This run uses the IHP SG13G2 PDK with a modified .lib file. The gates' delay, capacitance and power values were changed, so the results differ from those of the original IHP SG13G2. The other PDK files (.lef, .gds, wire RC) are unchanged.

### src/rtl/mc_control_fsm.sv
// Multi-cycle MIPS32 control sequencer: walks fetch/decode/execute/memory/
// writeback states per opcode and drives every datapath select and enable.
// Memory states stall on mem_ready so one memory serves instructions and data.
//
// state    | meaning
// ---------+---------------------------------------------------------------
// IDLE     | after reset, all outputs quiet
// FETCH    | read instruction at PC, PC+4 -> PC and IR load on mem_ready
// DECODE   | precompute branch target, dispatch on opcode
// MEMADDR  | compute A + sign-extended imm for lw/sw
// MEMREAD  | data read at ALUOut, wait for mem_ready
// MEMWB    | write MDR into rt
// MEMWRITE | data write at ALUOut, wait for mem_ready
// EXEC     | R-type ALU operation on A, B with funct
// RWB      | write ALUOut into rd
// BRANCH   | compare A - B, load branch target if zero
// JUMP     | load jump target into PC
// ADDIEX   | A + sign-extended imm
// ADDIWB   | write ALUOut into rt
module mc_control_fsm #(
    parameter int STATE_W = 4
) (
    input  logic               clk,
    input  logic               rst,
    input  logic [5:0]         opcode,
    input  logic               mem_ready,
    output logic               pc_write,
    output logic               pc_write_cond,
    output logic               iord,
    output logic               mem_read,
    output logic               mem_write,
    output logic               ir_write,
    output logic               mem_to_reg,
    output logic               reg_dst,
    output logic               reg_write,
    output logic               alu_src_a,
    output logic [1:0]         alu_src_b,
    output logic [1:0]         alu_op,
    output logic [1:0]         pc_source,
    output logic               illegal_op,
    output logic [STATE_W-1:0] state
);

    localparam logic [5:0] OP_RTYPE = 6'b000000;
    localparam logic [5:0] OP_LW    = 6'b100011;
    localparam logic [5:0] OP_SW    = 6'b101011;
    localparam logic [5:0] OP_BEQ   = 6'b000100;
    localparam logic [5:0] OP_J     = 6'b000010;
    localparam logic [5:0] OP_ADDI  = 6'b001000;

    localparam logic [STATE_W-1:0] S_IDLE     = STATE_W'(0);
    localparam logic [STATE_W-1:0] S_FETCH    = STATE_W'(1);
    localparam logic [STATE_W-1:0] S_DECODE   = STATE_W'(2);
    localparam logic [STATE_W-1:0] S_MEMADDR  = STATE_W'(3);
    localparam logic [STATE_W-1:0] S_MEMREAD  = STATE_W'(4);
    localparam logic [STATE_W-1:0] S_MEMWB    = STATE_W'(5);
    localparam logic [STATE_W-1:0] S_MEMWRITE = STATE_W'(6);
    localparam logic [STATE_W-1:0] S_EXEC     = STATE_W'(7);
    localparam logic [STATE_W-1:0] S_RWB      = STATE_W'(8);
    localparam logic [STATE_W-1:0] S_BRANCH   = STATE_W'(9);
    localparam logic [STATE_W-1:0] S_JUMP     = STATE_W'(10);
    localparam logic [STATE_W-1:0] S_ADDIEX   = STATE_W'(11);
    localparam logic [STATE_W-1:0] S_ADDIWB   = STATE_W'(12);

    logic [STATE_W-1:0] next_state;

    // State register; reset wins over any in-flight instruction or memory wait.
    always_ff @(posedge clk) begin
        if (rst) state <= S_IDLE;
        else     state <= next_state;
    end

    // Next-state selection; unused encodings fall back to IDLE.
    always_comb begin
        next_state = S_IDLE;
        case (state)
            S_IDLE:     next_state = S_FETCH;
            S_FETCH:    next_state = mem_ready ? S_DECODE : S_FETCH;
            S_DECODE: begin
                case (opcode)
                    OP_RTYPE:     next_state = S_EXEC;
                    OP_LW, OP_SW: next_state = S_MEMADDR;
                    OP_BEQ:       next_state = S_BRANCH;
                    OP_J:         next_state = S_JUMP;
                    OP_ADDI:      next_state = S_ADDIEX;
                    default:      next_state = S_FETCH;
                endcase
            end
            // opcode is held by the IR here, so anything not lw is treated as sw
            S_MEMADDR:  next_state = (opcode == OP_LW) ? S_MEMREAD : S_MEMWRITE;
            S_MEMREAD:  next_state = mem_ready ? S_MEMWB : S_MEMREAD;
            S_MEMWB:    next_state = S_FETCH;
            S_MEMWRITE: next_state = mem_ready ? S_FETCH : S_MEMWRITE;
            S_EXEC:     next_state = S_RWB;
            S_RWB:      next_state = S_FETCH;
            S_BRANCH:   next_state = S_FETCH;
            S_JUMP:     next_state = S_FETCH;
            S_ADDIEX:   next_state = S_ADDIWB;
            S_ADDIWB:   next_state = S_FETCH;
            default:    next_state = S_IDLE;
        endcase
    end

    // Datapath controls; everything defaults to 0 so idle states stay quiet.
    always_comb begin
        pc_write      = 1'b0;
        pc_write_cond = 1'b0;
        iord          = 1'b0;
        mem_read      = 1'b0;
        mem_write     = 1'b0;
        ir_write      = 1'b0;
        mem_to_reg    = 1'b0;
        reg_dst       = 1'b0;
        reg_write     = 1'b0;
        alu_src_a     = 1'b0;
        alu_src_b     = 2'b00;
        alu_op        = 2'b00;
        pc_source     = 2'b00;
        illegal_op    = 1'b0;
        case (state)
            S_FETCH: begin
                mem_read  = 1'b1;
                alu_src_b = 2'b01;
                // PC and IR only load once the instruction word is actually there
                pc_write  = mem_ready;
                ir_write  = mem_ready;
            end
            S_DECODE: begin
                alu_src_b = 2'b11;
                case (opcode)
                    OP_RTYPE, OP_LW, OP_SW, OP_BEQ, OP_J, OP_ADDI: illegal_op = 1'b0;
                    default:                                      illegal_op = 1'b1;
                endcase
            end
            S_MEMADDR, S_ADDIEX: begin
                alu_src_a = 1'b1;
                alu_src_b = 2'b10;
            end
            S_MEMREAD: begin
                mem_read = 1'b1;
                iord     = 1'b1;
            end
            S_MEMWB: begin
                reg_write  = 1'b1;
                mem_to_reg = 1'b1;
            end
            S_MEMWRITE: begin
                mem_write = 1'b1;
                iord      = 1'b1;
            end
            S_EXEC: begin
                alu_src_a = 1'b1;
                alu_op    = 2'b10;
            end
            S_RWB: begin
                reg_write = 1'b1;
                reg_dst   = 1'b1;
            end
            S_BRANCH: begin
                alu_src_a     = 1'b1;
                alu_op        = 2'b01;
                pc_write_cond = 1'b1;
                pc_source     = 2'b01;
            end
            S_JUMP: begin
                pc_write  = 1'b1;
                pc_source = 2'b10;
            end
            S_ADDIWB: begin
                reg_write = 1'b1;
            end
            default: ;
        endcase
    end

endmodule

### config.mk
export PLATFORM = ihp-sg13g2
export DESIGN_NAME = mc_control_fsm
export DESIGN_NICKNAME = d
export VERILOG_FILES = /design/src/rtl/mc_control_fsm.sv
export SDC_FILE = /design/constraint.sdc
export NUM_CORES = 1
export LEC_CHECK = 0
export ABC_CLOCK_PERIOD_IN_PS = 3790
export BUFFER_PORTS_ARGS = -buffer_cell sg13g2_buf_4
export CELL_PAD_IN_SITES_DETAIL_PLACEMENT = 0
export CELL_PAD_IN_SITES_GLOBAL_PLACEMENT = 1
export CORE_AREA = 18 18 81 84
export DETAILED_ROUTE_END_ITERATION = 16
export DIE_AREA = 0 0 99 102
export GPL_ROUTABILITY_DRIVEN = 1
export LIB_FILES = /design/modified/sg13g2_stdcell_typ_1p20V_25C.lib
export PLACE_DENSITY_LB_ADDON = 0.1
export SLEW_MARGIN = 30
export SYNTH_ARGS = -nofsm -noshare
export SYNTH_HDL_FRONTEND = slang
export SYNTH_SLANG_ARGS = --single-unit
export TNS_END_PERCENT = 20
### constraint.sdc
create_clock -name clk -period 3.79 [get_ports clk]
set_input_delay 0.379 -clock clk [delete_from_list [all_inputs] [get_ports clk]]
set_output_delay 0.379 -clock clk [all_outputs]
set_load 0.02 [all_outputs]
### ihp-sg13g2_excerpts/config.mk
# From ihp-sg13g2/config.mk (excerpt)
# The design's config.mk overrides what is set with ?=.
export DONT_USE_CELLS += \
sg13g2_lgcp_1 \
sg13g2_sighold \
sg13g2_slgcp_1 \
sg13g2_dfrbp_2
export MIN_ROUTING_LAYER    ?= Metal2
export MAX_ROUTING_LAYER    ?= Metal5
### ihp-sg13g2_excerpts/tech.lef
# From ihp-sg13g2/lef/sg13g2_tech.lef (excerpt)
LAYER Metal1
  TYPE ROUTING ;
  DIRECTION HORIZONTAL ;
  PITCH 0.42 ;
  WIDTH 0.16 ;
END Metal1
LAYER Metal2
  TYPE ROUTING ;
  DIRECTION VERTICAL ;
  PITCH 0.48 ;
  WIDTH 0.20 ;
END Metal2
LAYER Metal3
  TYPE ROUTING ;
  DIRECTION HORIZONTAL ;
  PITCH 0.42 ;
  WIDTH 0.20 ;
END Metal3
LAYER Metal4
  TYPE ROUTING ;
  DIRECTION VERTICAL ;
  PITCH 0.48 ;
  WIDTH 0.20 ;
END Metal4
LAYER Metal5
  TYPE ROUTING ;
  DIRECTION HORIZONTAL ;
  PITCH 0.42 ;
  WIDTH 0.20 ;
END Metal5
# From ihp-sg13g2/lef/sg13g2_stdcell.lef (excerpt)
SITE CoreSite
  CLASS CORE ;
  SIZE 0.48 BY 3.78 ;
END CoreSite
### ihp-sg13g2_excerpts/setRC.tcl
# From ihp-sg13g2/setRC.tcl (excerpt)
# Resistance in kohm and capacitance in pF, per um of wire. Final timing uses extracted values instead.
set_layer_rc -layer Metal2 -resistance 2.53519E-03 -capacitance 1.69121E-04
set_layer_rc -layer Metal3 -resistance 1.54329E-03 -capacitance 1.82832E-04
set_layer_rc -layer Metal4 -resistance 6.31424E-04 -capacitance 1.66454E-04
set_layer_rc -layer Metal5 -resistance 6.84051E-04 -capacitance 8.57431E-05
set_wire_rc -signal -resistance 2.07259E-03 -capacitance 1.73072E-04
set_wire_rc -clock -resistance 2.48603E-03 -capacitance 1.44812E-04
### ihp-sg13g2_excerpts/modified/cells.lib
/* modified .lib (not the original values) */
/* An excerpt, not the whole library; the values are the modified ones that the flow read. Cells:
   for some kinds of gate, the type with the most total area after synthesis of run 1. It also
   covers part of the worst setup path after layout of run 1. Delay tables are given for some arcs
   of that path, cut to the rows and columns near its slews and loads. Further tables are examples,
   with their first few index points only. Everything else is left out. */
/* /design/modified/sg13g2_stdcell_typ_1p20V_25C.lib (modified) */
library (sg13g2_stdcell_typ_1p20V_25C) {
  delay_model : table_lookup;
  capacitive_load_unit (1,pf);
  leakage_power_unit : "1pW";
  time_unit : "1ns";
  voltage_unit : "1V";
  input_threshold_pct_fall : 50;
  input_threshold_pct_rise : 50;
  nom_voltage : 1.2;
  output_threshold_pct_fall : 50;
  output_threshold_pct_rise : 50;
  slew_lower_threshold_pct_fall : 20;
  slew_lower_threshold_pct_rise : 20;
  slew_upper_threshold_pct_fall : 80;
  slew_upper_threshold_pct_rise : 80;
  power_lut_template (POWER_7x7ds1) {
    variable_1 : input_transition_time;
    variable_2 : total_output_net_capacitance;
  }
  lu_table_template (TIMING_DELAY_7x7ds1) {
    variable_1 : input_net_transition;
    variable_2 : total_output_net_capacitance;
  }
  power_lut_template (passive_POWER_7x1ds1) {
    variable_1 : input_transition_time;
  }
  cell (sg13g2_a21oi_1) {
    area : 9.072;
    cell_leakage_power : 96.1607;
    pin (Y) {
      direction : "output";
      function : "!((A1*A2)+B1)";
      timing () {
        related_pin : "A1";
        timing_sense : negative_unate;
        timing_type : combinational;
        cell_rise (TIMING_DELAY_7x7ds1) {
          index_1 ("0.0186, 0.0966, 0.174");
          index_2 ("0.001, 0.0234");
          values ( \
            "0.050663, 0.192999", \
            "0.0784596, 0.228055", \
            "0.0936755, 0.257528" \
          );
        }
      }
      internal_power () {
        related_pin : "B1";
        rise_power (POWER_7x7ds1) {
          index_1 ("0.0186, 0.0966");
          index_2 ("0.001, 0.0234");
          values ( \
            "0.00200635, 0.00240666", \
            "0.00195317, 0.00218401" \
          );
        }
      }
    }
    pin (A1) {
      direction : "input";
      capacitance : 0.00352629;
    }
    pin (A2) {
      direction : "input";
      capacitance : 0.0035679;
    }
    pin (B1) {
      direction : "input";
      capacitance : 0.0033676;
    }
  }
  cell (sg13g2_and2_1) {
    area : 9.072;
    cell_leakage_power : 112.84;
    pin (X) {
      direction : "output";
      function : "(A*B)";
      timing () {
        related_pin : "A";
        timing_sense : positive_unate;
        timing_type : combinational;
        cell_rise (TIMING_DELAY_7x7ds1) {
          index_1 ("0.0186, 0.0966");
          index_2 ("0.001, 0.0234");
          values ( \
            "0.100109, 0.203974", \
            "0.148716, 0.25405" \
          );
        }
      }
    }
    pin (A) {
      direction : "input";
      capacitance : 0.0020849;
    }
    pin (B) {
      direction : "input";
      capacitance : 0.00207962;
    }
  }
  cell (sg13g2_buf_1) {
    area : 7.2576;
    cell_leakage_power : 93.7694;
    pin (X) {
      direction : "output";
      function : "A";
      timing () {
        related_pin : "A";
        timing_sense : positive_unate;
        timing_type : combinational;
        cell_rise (TIMING_DELAY_7x7ds1) {
          index_1 ("0.0186, 0.0966, 0.174, 0.3294");
          index_2 ("0.0234, 0.039");
          values ( \
            "0.231783, 0.319371", \
            "0.299948, 0.387679", \
            "0.343266, 0.430829", \
            "0.407435, 0.494834" \
          );
        }
      }
    }
    pin (A) {
      direction : "input";
      capacitance : 0.00185598;
    }
  }
  cell (sg13g2_buf_4) {
    area : 14.5152;
    pin (X) {
      direction : "output";
      function : "A";
      timing () {
        related_pin : "A";
        timing_sense : positive_unate;
        timing_type : combinational;
        cell_rise (TIMING_DELAY_7x7ds1) {
          index_1 ("0.0966, 0.174, 0.3294");
          index_2 ("0.001, 0.0936");
          values ( \
            "0.22625, 0.380602", \
            "0.285559, 0.444881", \
            "0.373892, 0.544" \
          );
        }
      }
    }
    pin (A) {
      direction : "input";
      capacitance : 0.00303576;
    }
  }
  cell (sg13g2_dfrbpq_1) {
    area : 48.9888;
    cell_leakage_power : 316.52;
    pin (Q) {
      direction : "output";
      function : "IQ";
      timing () {
        related_pin : "CLK";
        timing_sense : non_unate;
        timing_type : rising_edge;
        cell_rise (TIMING_DELAY_7x7ds1) {
          index_1 ("0.0186, 0.0966");
          index_2 ("0.001, 0.0234");
          values ( \
            "0.223526, 0.316825", \
            "0.277253, 0.371374" \
          );
        }
      }
    }
    pin (CLK) {
      direction : "input";
      capacitance : 0.00249271;
      internal_power () {
        rise_power (passive_POWER_7x1ds1) {
          index_1 ("0.0186, 0.0966");
          values ( \
            "0.00883744, 0.0085284" \
          );
        }
      }
    }
    pin (D) {
      direction : "input";
      capacitance : 0.00127766;
    }
    pin (RESET_B) {
      direction : "input";
      capacitance : 0.00457799;
    }
    ff (IQ,IQN) {
      clear : "RESET_B'";
      clocked_on : "CLK";
      next_state : "D";
    }
  }
  cell (sg13g2_inv_1) {
    area : 5.4432;
    cell_leakage_power : 40.322;
    pin (Y) {
      direction : "output";
      function : "!(A)";
      timing () {
        related_pin : "A";
        timing_sense : negative_unate;
        timing_type : combinational;
        cell_rise (TIMING_DELAY_7x7ds1) {
          index_1 ("0.0186, 0.0966");
          index_2 ("0.001, 0.0234, 0.039");
          values ( \
            "0.0372221, 0.153663, 0.231928", \
            "0.0720985, 0.230556, 0.311939" \
          );
        }
      }
    }
    pin (A) {
      direction : "input";
      capacitance : 0.00249468;
    }
  }
  cell (sg13g2_nand2_1) {
    area : 7.2576;
    cell_leakage_power : 70.6837;
    pin (Y) {
      direction : "output";
      function : "!(A*B)";
      timing () {
        related_pin : "B";
        timing_sense : negative_unate;
        timing_type : combinational;
        cell_fall (TIMING_DELAY_7x7ds1) {
          index_1 ("0.174, 0.3294");
          index_2 ("0.001, 0.0234");
          values ( \
            "0.121313, 0.322029", \
            "0.151426, 0.406041" \
          );
        }
      }
    }
    pin (A) {
      direction : "input";
      capacitance : 0.00294365;
    }
    pin (B) {
      direction : "input";
      capacitance : 0.00303768;
    }
  }
  cell (sg13g2_nor2_1) {
    area : 7.2576;
    cell_leakage_power : 34.8279;
    pin (Y) {
      direction : "output";
      function : "!(A+B)";
      timing () {
        related_pin : "A";
        timing_sense : negative_unate;
        timing_type : combinational;
        cell_rise (TIMING_DELAY_7x7ds1) {
          index_1 ("0.0966, 0.174, 0.3294");
          index_2 ("0.001, 0.0234");
          values ( \
            "0.10104, 0.314222", \
            "0.120841, 0.356042", \
            "0.145075, 0.429605" \
          );
        }
      }
      internal_power () {
        related_pin : "B";
        rise_power (POWER_7x7ds1) {
          index_1 ("0.0186, 0.0966, 0.174");
          index_2 ("0.001, 0.0234, 0.039");
          values ( \
            "0.00287702, 0.00341514, 0.00341837", \
            "0.00276958, 0.0030889, 0.00313465", \
            "0.00296805, 0.00306041, 0.00308493" \
          );
        }
      }
    }
    pin (A) {
      direction : "input";
      capacitance : 0.00307109;
    }
    pin (B) {
      direction : "input";
      capacitance : 0.00294825;
    }
  }
  cell (sg13g2_o21ai_1) {
    area : 9.072;
    cell_leakage_power : 78.5168;
    pin (Y) {
      direction : "output";
      function : "!((A1+A2)*B1)";
      timing () {
        related_pin : "A1";
        timing_sense : negative_unate;
        timing_type : combinational;
        cell_rise (TIMING_DELAY_7x7ds1) {
          index_1 ("0.0186, 0.0966, 0.174");
          index_2 ("0.001, 0.0234");
          values ( \
            "0.130341, 0.436073", \
            "0.185929, 0.499262", \
            "0.222074, 0.553342" \
          );
        }
      }
    }
    pin (A1) {
      direction : "input";
      capacitance : 0.0028321;
    }
    pin (A2) {
      direction : "input";
      capacitance : 0.0028061;
    }
    pin (B1) {
      direction : "input";
      capacitance : 0.00269609;
    }
  }
  cell (sg13g2_or2_1) {
    area : 9.072;
    cell_leakage_power : 74.6817;
    pin (X) {
      direction : "output";
      function : "(A+B)";
      timing () {
        related_pin : "A";
        timing_sense : positive_unate;
        timing_type : combinational;
        cell_rise (TIMING_DELAY_7x7ds1) {
          index_1 ("0.0186, 0.0966, 0.174");
          index_2 ("0.001, 0.0234, 0.039");
          values ( \
            "0.0913141, 0.198192, 0.268554", \
            "0.151519, 0.259245, 0.329693", \
            "0.190345, 0.29948, 0.369861" \
          );
        }
      }
    }
    pin (A) {
      direction : "input";
      capacitance : 0.00224656;
    }
    pin (B) {
      direction : "input";
      capacitance : 0.00209038;
    }
  }
  cell (sg13g2_tiehi) {
    area : 7.2576;
    cell_leakage_power : 25.5491;
    pin (L_HI) {
      direction : "output";
      function : "1";
    }
  }
  cell (sg13g2_xor2_1) {
    area : 14.5152;
    cell_leakage_power : 142.309;
    pin (X) {
      direction : "output";
      function : "(A^B)";
      timing () {
        related_pin : "A";
        timing_sense : non_unate;
        timing_type : combinational;
        cell_rise (TIMING_DELAY_7x7ds1) {
          index_1 ("0.0186, 0.0966");
          index_2 ("0.001, 0.0234");
          values ( \
            "0.0833912, 0.270747", \
            "0.124022, 0.317749" \
          );
        }
      }
    }
    pin (A) {
      direction : "input";
      capacitance : 0.00453876;
    }
    pin (B) {
      direction : "input";
      capacitance : 0.00405713;
    }
  }
}
# results with the modified .lib
# [The excerpt's cells in the synthesized netlist of run 1]
[synth_cell_usage] cell_type="dfrbpq_1" n=4 total_area_um2=196.0
[synth_cell_usage] cell_type="nor2_1" n=14 total_area_um2=101.6
[synth_cell_usage] cell_type="a21oi_1" n=7 total_area_um2=63.5
[synth_cell_usage] cell_type="o21ai_1" n=7 total_area_um2=63.5
[synth_cell_usage] cell_type="nand2_1" n=7 total_area_um2=50.8
[synth_cell_usage] cell_type="and2_1" n=4 total_area_um2=36.3
[synth_cell_usage] cell_type="or2_1" n=4 total_area_um2=36.3
[synth_cell_usage] cell_type="buf_1" n=4 total_area_um2=29.0
[synth_cell_usage] cell_type="xor2_1" n=2 total_area_um2=29.0
[synth_cell_usage] cell_type="inv_1" n=5 total_area_um2=27.2
[synth_cell_usage] cell_type="buf_4" n=1 total_area_um2=14.5
[synth_cell_usage] cell_type="tiehi" n=1 total_area_um2=7.3
[synth_cell_usage] cell_type="other types (11)" n=31 total_area_um2=319.2
[synth_cell_usage] cell_type="total" n=91 total_area_um2=974.2

# [Worst setup path after layout of run 1, arc by arc]
# Extracted parasitics: loads include the wires, and delays are computed at the effective capacitance, not at the whole load.
[layout_path_start] path_kind="register -> output" launch_clk_at_ns=0.3005
[layout_path_arcs] cell_type="dfrbpq_1" arc="CLK->Q" edge_in_out="rise->rise" input_wire_delay_ns=0.0000 input_slew_ns=0.0681 load_cap_pF=0.0075 cell_delay_ns=0.2847 out_arrival_ns=0.5852
[layout_path_arcs] cell_type="buf_1" arc="A->X" edge_in_out="rise->rise" input_wire_delay_ns=0.0000 input_slew_ns=0.0580 load_cap_pF=0.0338 cell_delay_ns=0.3245 out_arrival_ns=0.9098
[layout_path_arcs] cell_type="buf_1" arc="A->X" edge_in_out="rise->rise" input_wire_delay_ns=0.0008 input_slew_ns=0.2884 load_cap_pF=0.0332 cell_delay_ns=0.4456 out_arrival_ns=1.3561
[layout_path_arcs] cell_type="nand2_1" arc="B->Y" edge_in_out="rise->fall" input_wire_delay_ns=0.0001 input_slew_ns=0.2856 load_cap_pF=0.0119 cell_delay_ns=0.2592 out_arrival_ns=1.6154
[layout_path_arcs] cell_type="nor2_1" arc="A->Y" edge_in_out="fall->rise" input_wire_delay_ns=0.0001 input_slew_ns=0.1806 load_cap_pF=0.0123 cell_delay_ns=0.2418 out_arrival_ns=1.8574
[layout_path_arcs] cell_type="buf_4" arc="A->X" edge_in_out="rise->rise" input_wire_delay_ns=0.0001 input_slew_ns=0.2273 load_cap_pF=0.0258 cell_delay_ns=0.3594 out_arrival_ns=2.2168
[layout_capture] arrival_time_ns=2.2173 t_required_ns=3.4110 slack_ns=1.1937

# results with the modified .lib
==> impl_results.md, run 1 <==
- CTS buffer count: 3
- Worst r2r path cells: 6
- P_sw: 0.0000406 W
- CTS max path bufs: 2
- Worst path buffer plus inverter count: 3
- Starting DRT DRC Count: 43
- Cts repair resizes: 0
- DRC: 0
- Primary FF master, synth: dfrbpq_1
- Syn Area/Cell: about 11 um2
- First-pass GRT wire length: approximately 4300 um
- Synth Instances: 91
- Gpl congestion: 0.491
- CP delay by family, top: buffers and inverters
- Antenna-violating nets left: 0
- Largest register FFs: 4
- Die Wd: 99 um
- Static leakage: 81.0 nW
- Number of synthesis warnings: 1
- Port Buffers: 29
- Hold Vio Cnt, Final: 0
- Crit path max fanout: 8
- Die Span Y: roughly 100 um
- Fraction of layout cells with a size suffix above 1: 26.0%
- Layout fillers: 291
- Post-Syn Area: 974 um2
- Final period util: 68.5%
- Sequential share of power: 34.1%
- Ant diodes: 0
- Proportion of power drawn by the clock network: roughly 23%
- WP depth: 5
- CP cell instances: buf_1 > buf_1 > nand2_1 > nor2_1 > buf_4
- Post-synth top cells: 14 x nor2_1, 7 x a21oi_1, 7 x nand2_1, 7 x nor2b_1, 7 x o21ai_1
- CTS root buffer: buf_2
- DP HPWL: 2280 um
- Cell accounting for the most synthesized area: dfrbpq_1
- Core area: 4010 um2
- Hold buffer count at CTS: 0
- Gate power share: 43.4%
- Slew HR: between 80% and 90%
- Setup repair after global routing missed its margin: false
- Final Total Pwr: around 0.00014 W
- Nets: 134
- Sw frac: 28.1%
- CTS sink count: 4
- Largest Register: state
- Tapcell Cnt: 0
- Setup TNS: 0 ps
- Via Count: approximately 640
- Largest net degree at the start of global routing: 9
- Die Area: 10,100 um2
- Total grt overflow: 0
- Final worst path period need: 2600 ps
- Ranking of synthesized cells by area: dfrbpq_1 20%, nor2_1 10%, a21oi_1 6.5%
- Final setup fails: 0
- Vias in the first global route: 670
- Max Transition Viols Final: 0
- Post-synthesis sequential area ratio: ~20%
- Maximum clock rate: 385 MHz
- Starting Density: 24.3%
- Latest clock arrival within the worst-skew pair: roughly 300 ps
- WS Path Type: flip-flop to output pin
- Startpoint Class: flip-flop
- Worst path arrival time: approximately 2200 ps
- Setup bufs post-CTS: 0
- Power Dens Cells: 104 nW/um2
- CTS tree: done
- Biggest regs: state x4
- GRT Overall Usage: 3.85%
- Unique masters post-synth: 23
- Synth top area share: approximately a fifth
- FF+latch count, synth: 4
- CP max-delay cell: buf_1
- Area growth from synthesis to layout: 43.2%
- Ports: 30
- Worst Setup End Kind: output pin
- Avg WL per Cell: 21.3 um
- Initial antenna violation count: 0
- Status: completed
- Via density: 5.24
- Min-Delay Path Class: input port to flip-flop
- Row cnt: 17
- Worst-Margin Slew: 294 ps
- Critical Path RT: 3410 ps
- Worst-path clk slew: 70 ps
- First-pass DRT Iterations: 4
- Int Pwr: 0.000104 W
- Max incr delay on CP: 450 ps
- Cell mode on critical path: buf_1
- Max-fanout violation count: 0
- DRT Wirelength: 2630 um
- Top-count cell post-synth: nor2_1
- Hold depth: 3
- Htree depth: 1
- Max-Cap Viols: 0
- Clock skew: 7.75 ps
- Worst VDD drop: around 660 uV
## final timing paths
path,start,endpoint,slack [ps]
max,state[0]$_SDFF_PP0_,pc_source[0],1190
min,rst,state[3]$_SDFF_PP0_,470
max reg2reg,state[0]$_SDFF_PP0_,state[0]$_SDFF_PP0_,1810
min reg2reg,state[3]$_SDFF_PP0_,state[1]$_SDFF_PP0_,590
## power groups by stage
stage	sequential [W]	combinational [W]	clock [W]
floorplan	0.0000518	0.0000321	0
global placement	0.0000504	0.0000644	0
detailed placement	0.0000504	0.0000635	0
CTS	0.0000495	0.0000638	0.0000332
global route	0.0000497	0.0000694	0.0000358
finish	0.0000494	0.0000628	0.0000325
## placed cells by master, fill, tap and decap left out
master / instances
buf_4: 29
nor2_1: 14
nor2b_1: 7
nand2_1: 7
a21oi_1: 7
o21ai_1: 7
inv_1: 5
nor3_1: 5
buf_1: 5
or2_1: 4
and2_1: 4
nand3_1: 4
dfrbpq_1: 4
tiehi: 4
nand2b_1: 3
a22oi_1: 3
buf_2: 3
xor2_1: 2
or3_1: 2
nand4_1: 2
nor4_1: 1
and4_1: 1
## logic make-up (layout without fill, tap and decap cells)
family / after synthesis / count (layout) / share of synthesized area (%)
buf+inv: 13 / 42 / 11.5
other cells: 1 / 4 / 0.745
compound gates: 17 / 17 / 16.4
flops: 4 / 4 / 20.1
simple gates: 54 / 54 / 48.2
xor+xnor: 2 / 2 / 2.98
## metal layers
metal | track usage (%) | routed length, um | share of wire, %
Metal5 | 0 | 0 | 0
Metal4 | 0 | 15 | 0.57
Metal3 | 5.50 | 1100 | 42
Metal2 | 10.4 | 1510 | 58
## metrics by stage
stage / cells / area [um2] / worst slack (ps) / hold slack (ps) / util (%)
after floorplan: 94 / 996 / 1670 / 595 / -
after global placement: 120 / 1370 / 1530 / 544 / 34.1
after detailed placement: 120 / 1370 / 1540 / 556 / 34.1
after CTS: 123 / 1400 / 1170 / 469 / 34.8
after global routing: 123 / 1400 / 922 / 493 / 34.8
final: 123 / 1400 / 1190 / 471 / 34.8
## final cells by class
cell class              count  area, um2  area share [%]
clock buffers               3       27.2            1.95
multi-input cells          73        659            47.2
repair buffers             34        457            32.8
inverters                   5       27.2            1.95
flip-flops and latches      4        196            14.0
tie cells                   4       29.0            2.08
## tightest hold or removal path, stage by stage
cell,delay (ps)
buf_4,130
inv_1,80
and4_1,140
No activity file was read; power rests on OpenSTA's default activity.
==> run 2, diff against run 1 <==
--- a/config.mk
+++ b/config.mk
@@ -5,7 +5,8 @@
 export SDC_FILE = /design/constraint.sdc
 export NUM_CORES = 1
 export LEC_CHECK = 0
-export ABC_CLOCK_PERIOD_IN_PS = 3790
+export ABC_AREA = 1
+export ABC_CLOCK_PERIOD_IN_PS = 2200
 export BUFFER_PORTS_ARGS = -buffer_cell sg13g2_buf_4
 export CELL_PAD_IN_SITES_DETAIL_PLACEMENT = 0
 export CELL_PAD_IN_SITES_GLOBAL_PLACEMENT = 1
==> constraint.sdc (replaced) <==
create_clock -name clk -period 2.2 [get_ports clk]
set_input_delay 0.22 -clock clk [delete_from_list [all_inputs] [get_ports clk]]
set_output_delay 0.22 -clock clk [all_outputs]
set_load 0.02 [all_outputs]
# results with the modified .lib
==> impl_results.md, run 2 <==
- Slew HR: 90.4%
- Gpl congestion: approximately 0.46
- Max Transition Viols Final: 0
- Layout fillers: 303
- Biggest regs: state x4
- Hold depth: 4
- Largest Register: state
- Setup repair after global routing missed its margin: false
- Die Span Y: 102 um
- CTS max path bufs: 2
- Commonest non-fill, non-tap cell in the layout: buf_4
- WS Path Type: flip-flop to output pin
- Via Count: 643
- Max-fanout violation count: 0
- Worst-path clk slew: 70 ps
- Area growth from synthesis to layout: 52.9%
- Commonest cells after routing, fill and taps aside: 29 x buf_4, 14 x nand2_1, 13 x inv_1
- Power Dens Cells: 180 nW/um2
- Cell accounting for the most synthesized area: dfrbpq_1
- Final worst path period need: 2010 ps
- First-pass GRT wire length: roughly 4300 um
- Ant diodes: 0
- FF+latch count, synth: 4
- DRT Wirelength: 2630 um
- Critical Path RT: 1980 ps
- DP HPWL: 2290 um
- Number of synthesis warnings: 1
- Htree depth: 1
- Primary FF master, synth: dfrbpq_1
- Final setup fails: 0
- Total grt overflow: 0
- Non-filler cells, final: 132
- Finished Core Util: 35.7%
- Starting DRT DRC Count: 55
- Antenna-violating nets left: 0
- Unique masters post-synth: 21
- Routing usage on Metal4: 0%
- Min-Delay Path Class: input port to flip-flop
- Largest register FFs: 4
- Nets: 143
- Startpoint Class: flip-flop
- FF+latch area: 198 um2
- Area occupied by multi-input gates: roughly 580 um2
- Worst-Margin Slew: 242 ps
- Worst r2r path cells: 6
- Crit path max fanout: 6
- Static leakage: 79.6 nW
- Metal3 WL: 1130 um
- Via density: just under 5
- Post-synth top cells: 14 x inv_1, 14 x nand2_1, 12 x a21oi_1, 12 x nor2_1, 8 x nor2_2
- Maximum clock rate: 498 MHz
- Worst VDD drop: 1950 uV
- CTS buffer count: 3
- Final period util: 91.3%
- Post-Syn Area: between 900 and 1000 um2
- Vias in the first global route: 665
- Wire length on Metal4: 9 um
- GR Layer Usage Metal2: 10.4%
- Metal3 usage: between 5 and 6%
- Core area: 4010 um2
- Synth Instances: 94
- Largest net degree at the start of global routing: 7
- Synth top area share: between 20% and 30%
- Starting Density: a little under a quarter
- Ranking of synthesized cells by area: dfrbpq_1 21%, a21oi_1 12%, nand2_1 11%
- CTS sink count: 4
- Setup TNS: 0 ps
- CTS tree: done
- Dpl cells: 124
- Post-synthesis sequential area ratio: 20.9%
- CTS root buffer: buf_2
- Busiest layer in global routing: Metal2
- Ports: 30
- Wl on Metal2: 1490 um
- First-pass DRT Iterations: 4
- Status: completed
- GRT Overall Usage: 3.83%
- Syn Area/Cell: 9.96 um2
- Hold Vio Cnt, Final: 0
- Hold buffer count at CTS: 0
- Die Wd: between 90 and 100 um
- Initial antenna violation count: 0
- Tapcell Cnt: 0
- Die Area: 10,100 um2
- Port Buffers: 29
- Clock skew: between 9 and 10 ps
- Avg WL per Cell: roughly 20 um
- Row cnt: 17
- DRC: 0
- Latest clock arrival within the worst-skew pair: 290 ps
- Worst Setup End Kind: output pin
- Max-Cap Viols: 0
- Fraction of layout cells with a size suffix above 1: approximately two fifths
- Worst path arrival time: approximately 1800 ps
[run 2: changes by cell type in the layout (fill, tap and decap cells not counted), moves of 3 or more]
| cell | delta |
|---|---|
| a21oi_1 | +5 |
| and2_1 | -3 |
| inv_1 | +8 |
| inv_2 | +5 |
| inv_4 | +3 |
| nand2_1 | +7 |
| nor2_2 | +8 |
| nor2b_1 | -4 |
| nor3_1 | -4 |
| o21ai_1 | -3 |
| or2_1 | -4 |
[run 2: stage by stage]
step,hold WS [ps],power [W],area [um2],setup WS (ps)
finish,348,0.000258,1430,192
CTS,359,0.000257,1390,64.5
global placement,659,0.000202,1360,467
detailed placement,670,0.000202,1360,417
global route,394,0.000273,1430,4.11
floorplan,452,0.000144,958,686
[run 2: power by group]
part           switching, W  internal (W)
Combinational     0.0000518     0.0000607
Clock             0.0000173     0.0000377
Sequential       0.00000661     0.0000836
Total             0.0000757      0.000182
[run 2: timing repair]
action,in CTS,in global routing
gates resized for setup,0,2
setup endpoints to repair,0,2
setup buffers,0,5
[run 2: final timing paths]
check                                         start                   to  slack [ps]
worst max-delay path            state[2]$_SDFF_PP0_           illegal_op         190
worst min-delay path                            rst  state[0]$_SDFF_PP0_         350
worst max register to register  state[2]$_SDFF_PP0_  state[0]$_SDFF_PP0_         660
worst min register to register  state[2]$_SDFF_PP0_  state[2]$_SDFF_PP0_         750
[run 2: cell type report]
| type | count | share of cell area (%) |
|---|---|---|
| Inverter | 21 | 9.76 |
| Clock buffer | 3 | 1.90 |
| Tie cell | 4 | 2.03 |
| Sequential cell | 4 | 13.8 |
| Timing Repair Buffer | 34 | 31.9 |
| Multi-Input combinational cell | 66 | 40.6 |
[run 2: cell families after synthesis]
family,Yosys count,synth area share (%)
simple gates,49,45.4
buf+inv,23,16.3
flops,4,20.9
other cells,1,0.775
compound gates,17,16.7
[run 2: routing by layer]
metal / up-vias / part of all wire [%]
Metal3: 2 / 43
Metal4: 0 / 0.34
Metal1: 360 / -
Metal2: 281 / 57
Metal5: - / 0
[run 2: worst max-delay path: stages, from the launching register on]
cell and delay (ps):
dfrbpq_1 360, nor2_2 250, nand2_2 220, nor3_1 220
and3_1 230, buf_4 220
==> run 3, diff against run 2 <==
--- a/config.mk
+++ b/config.mk
@@ -11,6 +11,7 @@
 export CELL_PAD_IN_SITES_DETAIL_PLACEMENT = 0
 export CELL_PAD_IN_SITES_GLOBAL_PLACEMENT = 1
 export CORE_AREA = 18 18 81 84
+export CTS_BUF_LIST = sg13g2_buf_16
 export DETAILED_ROUTE_END_ITERATION = 16
 export DIE_AREA = 0 0 99 102
 export GPL_ROUTABILITY_DRIVEN = 1
# results with the modified .lib
==> impl_results.md, run 3 (same netlist as run 2, synthesis figures left out) <==
- Maximum clock rate: 503 MHz
- Max-fanout violation count: 0
- Antenna-violating nets left: 0
- Port Buffers: 29
- Commonest non-fill, non-tap cell in the layout: buf_4
- Wire length on Metal4: 14 um
- Ant diodes: 0
- Hold depth: 4
- CP cell instances: inv_4 > nor2_2 > nand2_2 > nor3_1 > and3_1 > buf_4
- Final worst path period need: 1990 ps
- CP delay by family, top: simple AND/OR/NAND/NOR gates
- Max incr delay on CP: 380 ps
- Crit path max fanout: 6
- Busiest layer in global routing: Metal2
- Max-Cap Viols: 0
- Metal3 usage: 5.50%
- Via Count: 639
- Final setup fails: 0
- Worst-Margin Slew: 242 ps
- First-pass DRT Iterations: 4
- Area growth from synthesis to layout: 64.1%
- Worst Setup End Kind: output pin
- DRT Wirelength: 2670 um
- Wl on Metal2: 1520 um
- Final setup margin: 214 ps
- Ports: 30
- Reg-to-reg slack, setup: around 650 ps
- Final period util: 90.3%
- Row cnt: 17
- Largest register FFs: 4
- Die Area: roughly 10,000 um2
- Design area: 1540 um2
- Startpoint Class: flip-flop
- Gpl congestion: 0.457
- Setup TNS: 0 ps
- Hold Vio Cnt, Final: 0
- Die Wd: 99 um
- Status: completed
- Nets: 143
- DP HPWL: around 2300 um
- Worst r2r path cells: 7
- Metal3 WL: 1140 um
- Total grt overflow: 0
- Critical Path RT: 1980 ps
- CTS sink count: 4
- CTS root buffer: buf_16
- Min-Delay Path Class: input port to flip-flop
- Worst-path clk slew: ~40 ps
- Worst path buffer plus inverter count: 2
- Largest net degree at the start of global routing: 7
- CTS max path bufs: 2
- Slew HR: between 90% and 100%
- Commonest cells after routing, fill and taps aside: 29 x buf_4, 14 x nand2_1, 14 x inv_1
- Starting Density: 23.3%
- Initial antenna violation count: 0
- Max Transition Viols Final: 0
- Setup repair after global routing missed its margin: false
- Clock skew: a little under 0.8 ps
- Worst VDD drop: 8990 uV
- Static leakage: 80.0 nW
- Routing usage on Metal4: 0%
- Core area: 4010 um2
- R2R Path End: state[0]$_SDFF_PP0_
- CTS buffer count: 3
- Power Dens Cells: ~340 nW/um2
- WS Path Type: flip-flop to output pin
- GRT Overall Usage: 3.92%
- Dpl ws: about 420 ps
- Endpoint, Worst Hold: state[3]$_SDFF_PP0_
- Htree depth: 1
- Hold path startpoint: rst
- Latest clock arrival within the worst-skew pair: 250 ps
- GR Layer Usage Metal2: 10.7%
- Cts repair resizes: 0
- Via density: approximately 4.8
- Vias in the first global route: 672
- DRC: 0
- Worst path arrival time: 1770 ps
- First-pass GRT wire length: 4320 um
- Starting DRT DRC Count: 35
- Die Span Y: 102 um
- Placed instance area: 1360 um2
- Finished Core Util: a little under two fifths
- Fraction of layout cells with a size suffix above 1: a little under two fifths
- Origin of the critical flop-to-flop path: state[1]$_SDFF_PP0_
- Tapcell Cnt: 0
- CTS tree: done
- Biggest regs: state x4
- Avg WL per Cell: between 20 and 25 um
- Largest Register: state
- CP max-delay cell: dfrbpq_1
-- run 3: cell types whose count changed in the layout (fill, tap and decap cells not counted) --
cell	before	now
dfrbpq_1	3	4
dfrbpq_2	1	0
buf_16	0	3
inv_1	13	14
buf_2	3	0
inv_2	5	4
-- run 3: power breakdown --
part | switching, W | total (W) | internal (W)
registers | 0.00000664 | 0.0000904 | 0.0000838
logic | 0.0000518 | 0.000112 | 0.0000607
clock network | 0.0000346 | 0.000316 | 0.000282
-- run 3: layout make-up --
cell class / count / area, um2
clock buffer: 3 / 136
fill: 294 / 2470
inverter: 21 / 138
multi-input combinational: 66 / 581
sequential: 4 / 196
tie: 4 / 29.0
timing repair buffer: 34 / 457
-- run 3: tightest hold or removal path, cell delays in order --
cell	delay (ps)
buf_4	130
a21oi_1	40
inv_1	150
a21oi_1	60
-- run 3: repair_timing --
item | in CTS | in global routing
hold buffers | 0 | 0
endpoints found under the setup margin | 0 | 1
setup buffers | 0 | 5
-- run 3: per-stage QoR --
step           total power, W  cells  hold WS, ps
6_report             0.000519    132          414
5_1_grt              0.000536    132          465
4_1_cts              0.000519    127          426
3_5_place_dp         0.000202    124          670
3_3_place_gp         0.000202    124          659
2_1_floorplan        0.000144     97          452
-- run 3: worst max path at each step --
stage	start	end	cells after the start
after floorplan	state[0]$_SDFF_PP0_	alu_op[0]	5
after global placement	state[1]$_SDFF_PP0_	illegal_op	6
after detailed placement	state[3]$_SDFF_PP0_	illegal_op	5
after CTS	state[3]$_SDFF_PP0_	illegal_op	5
after global routing	state[2]$_SDFF_PP0_	mem_read	5
final	state[1]$_SDFF_PP0_	illegal_op	6
-- run 3: metal layers --
metal / share of wire (%) / up-vias
Metal3: 43 / 2
Metal5: 0 / -
Metal2: 57 / 278
Metal4: 0.52 / 0
Metal1: - / 359
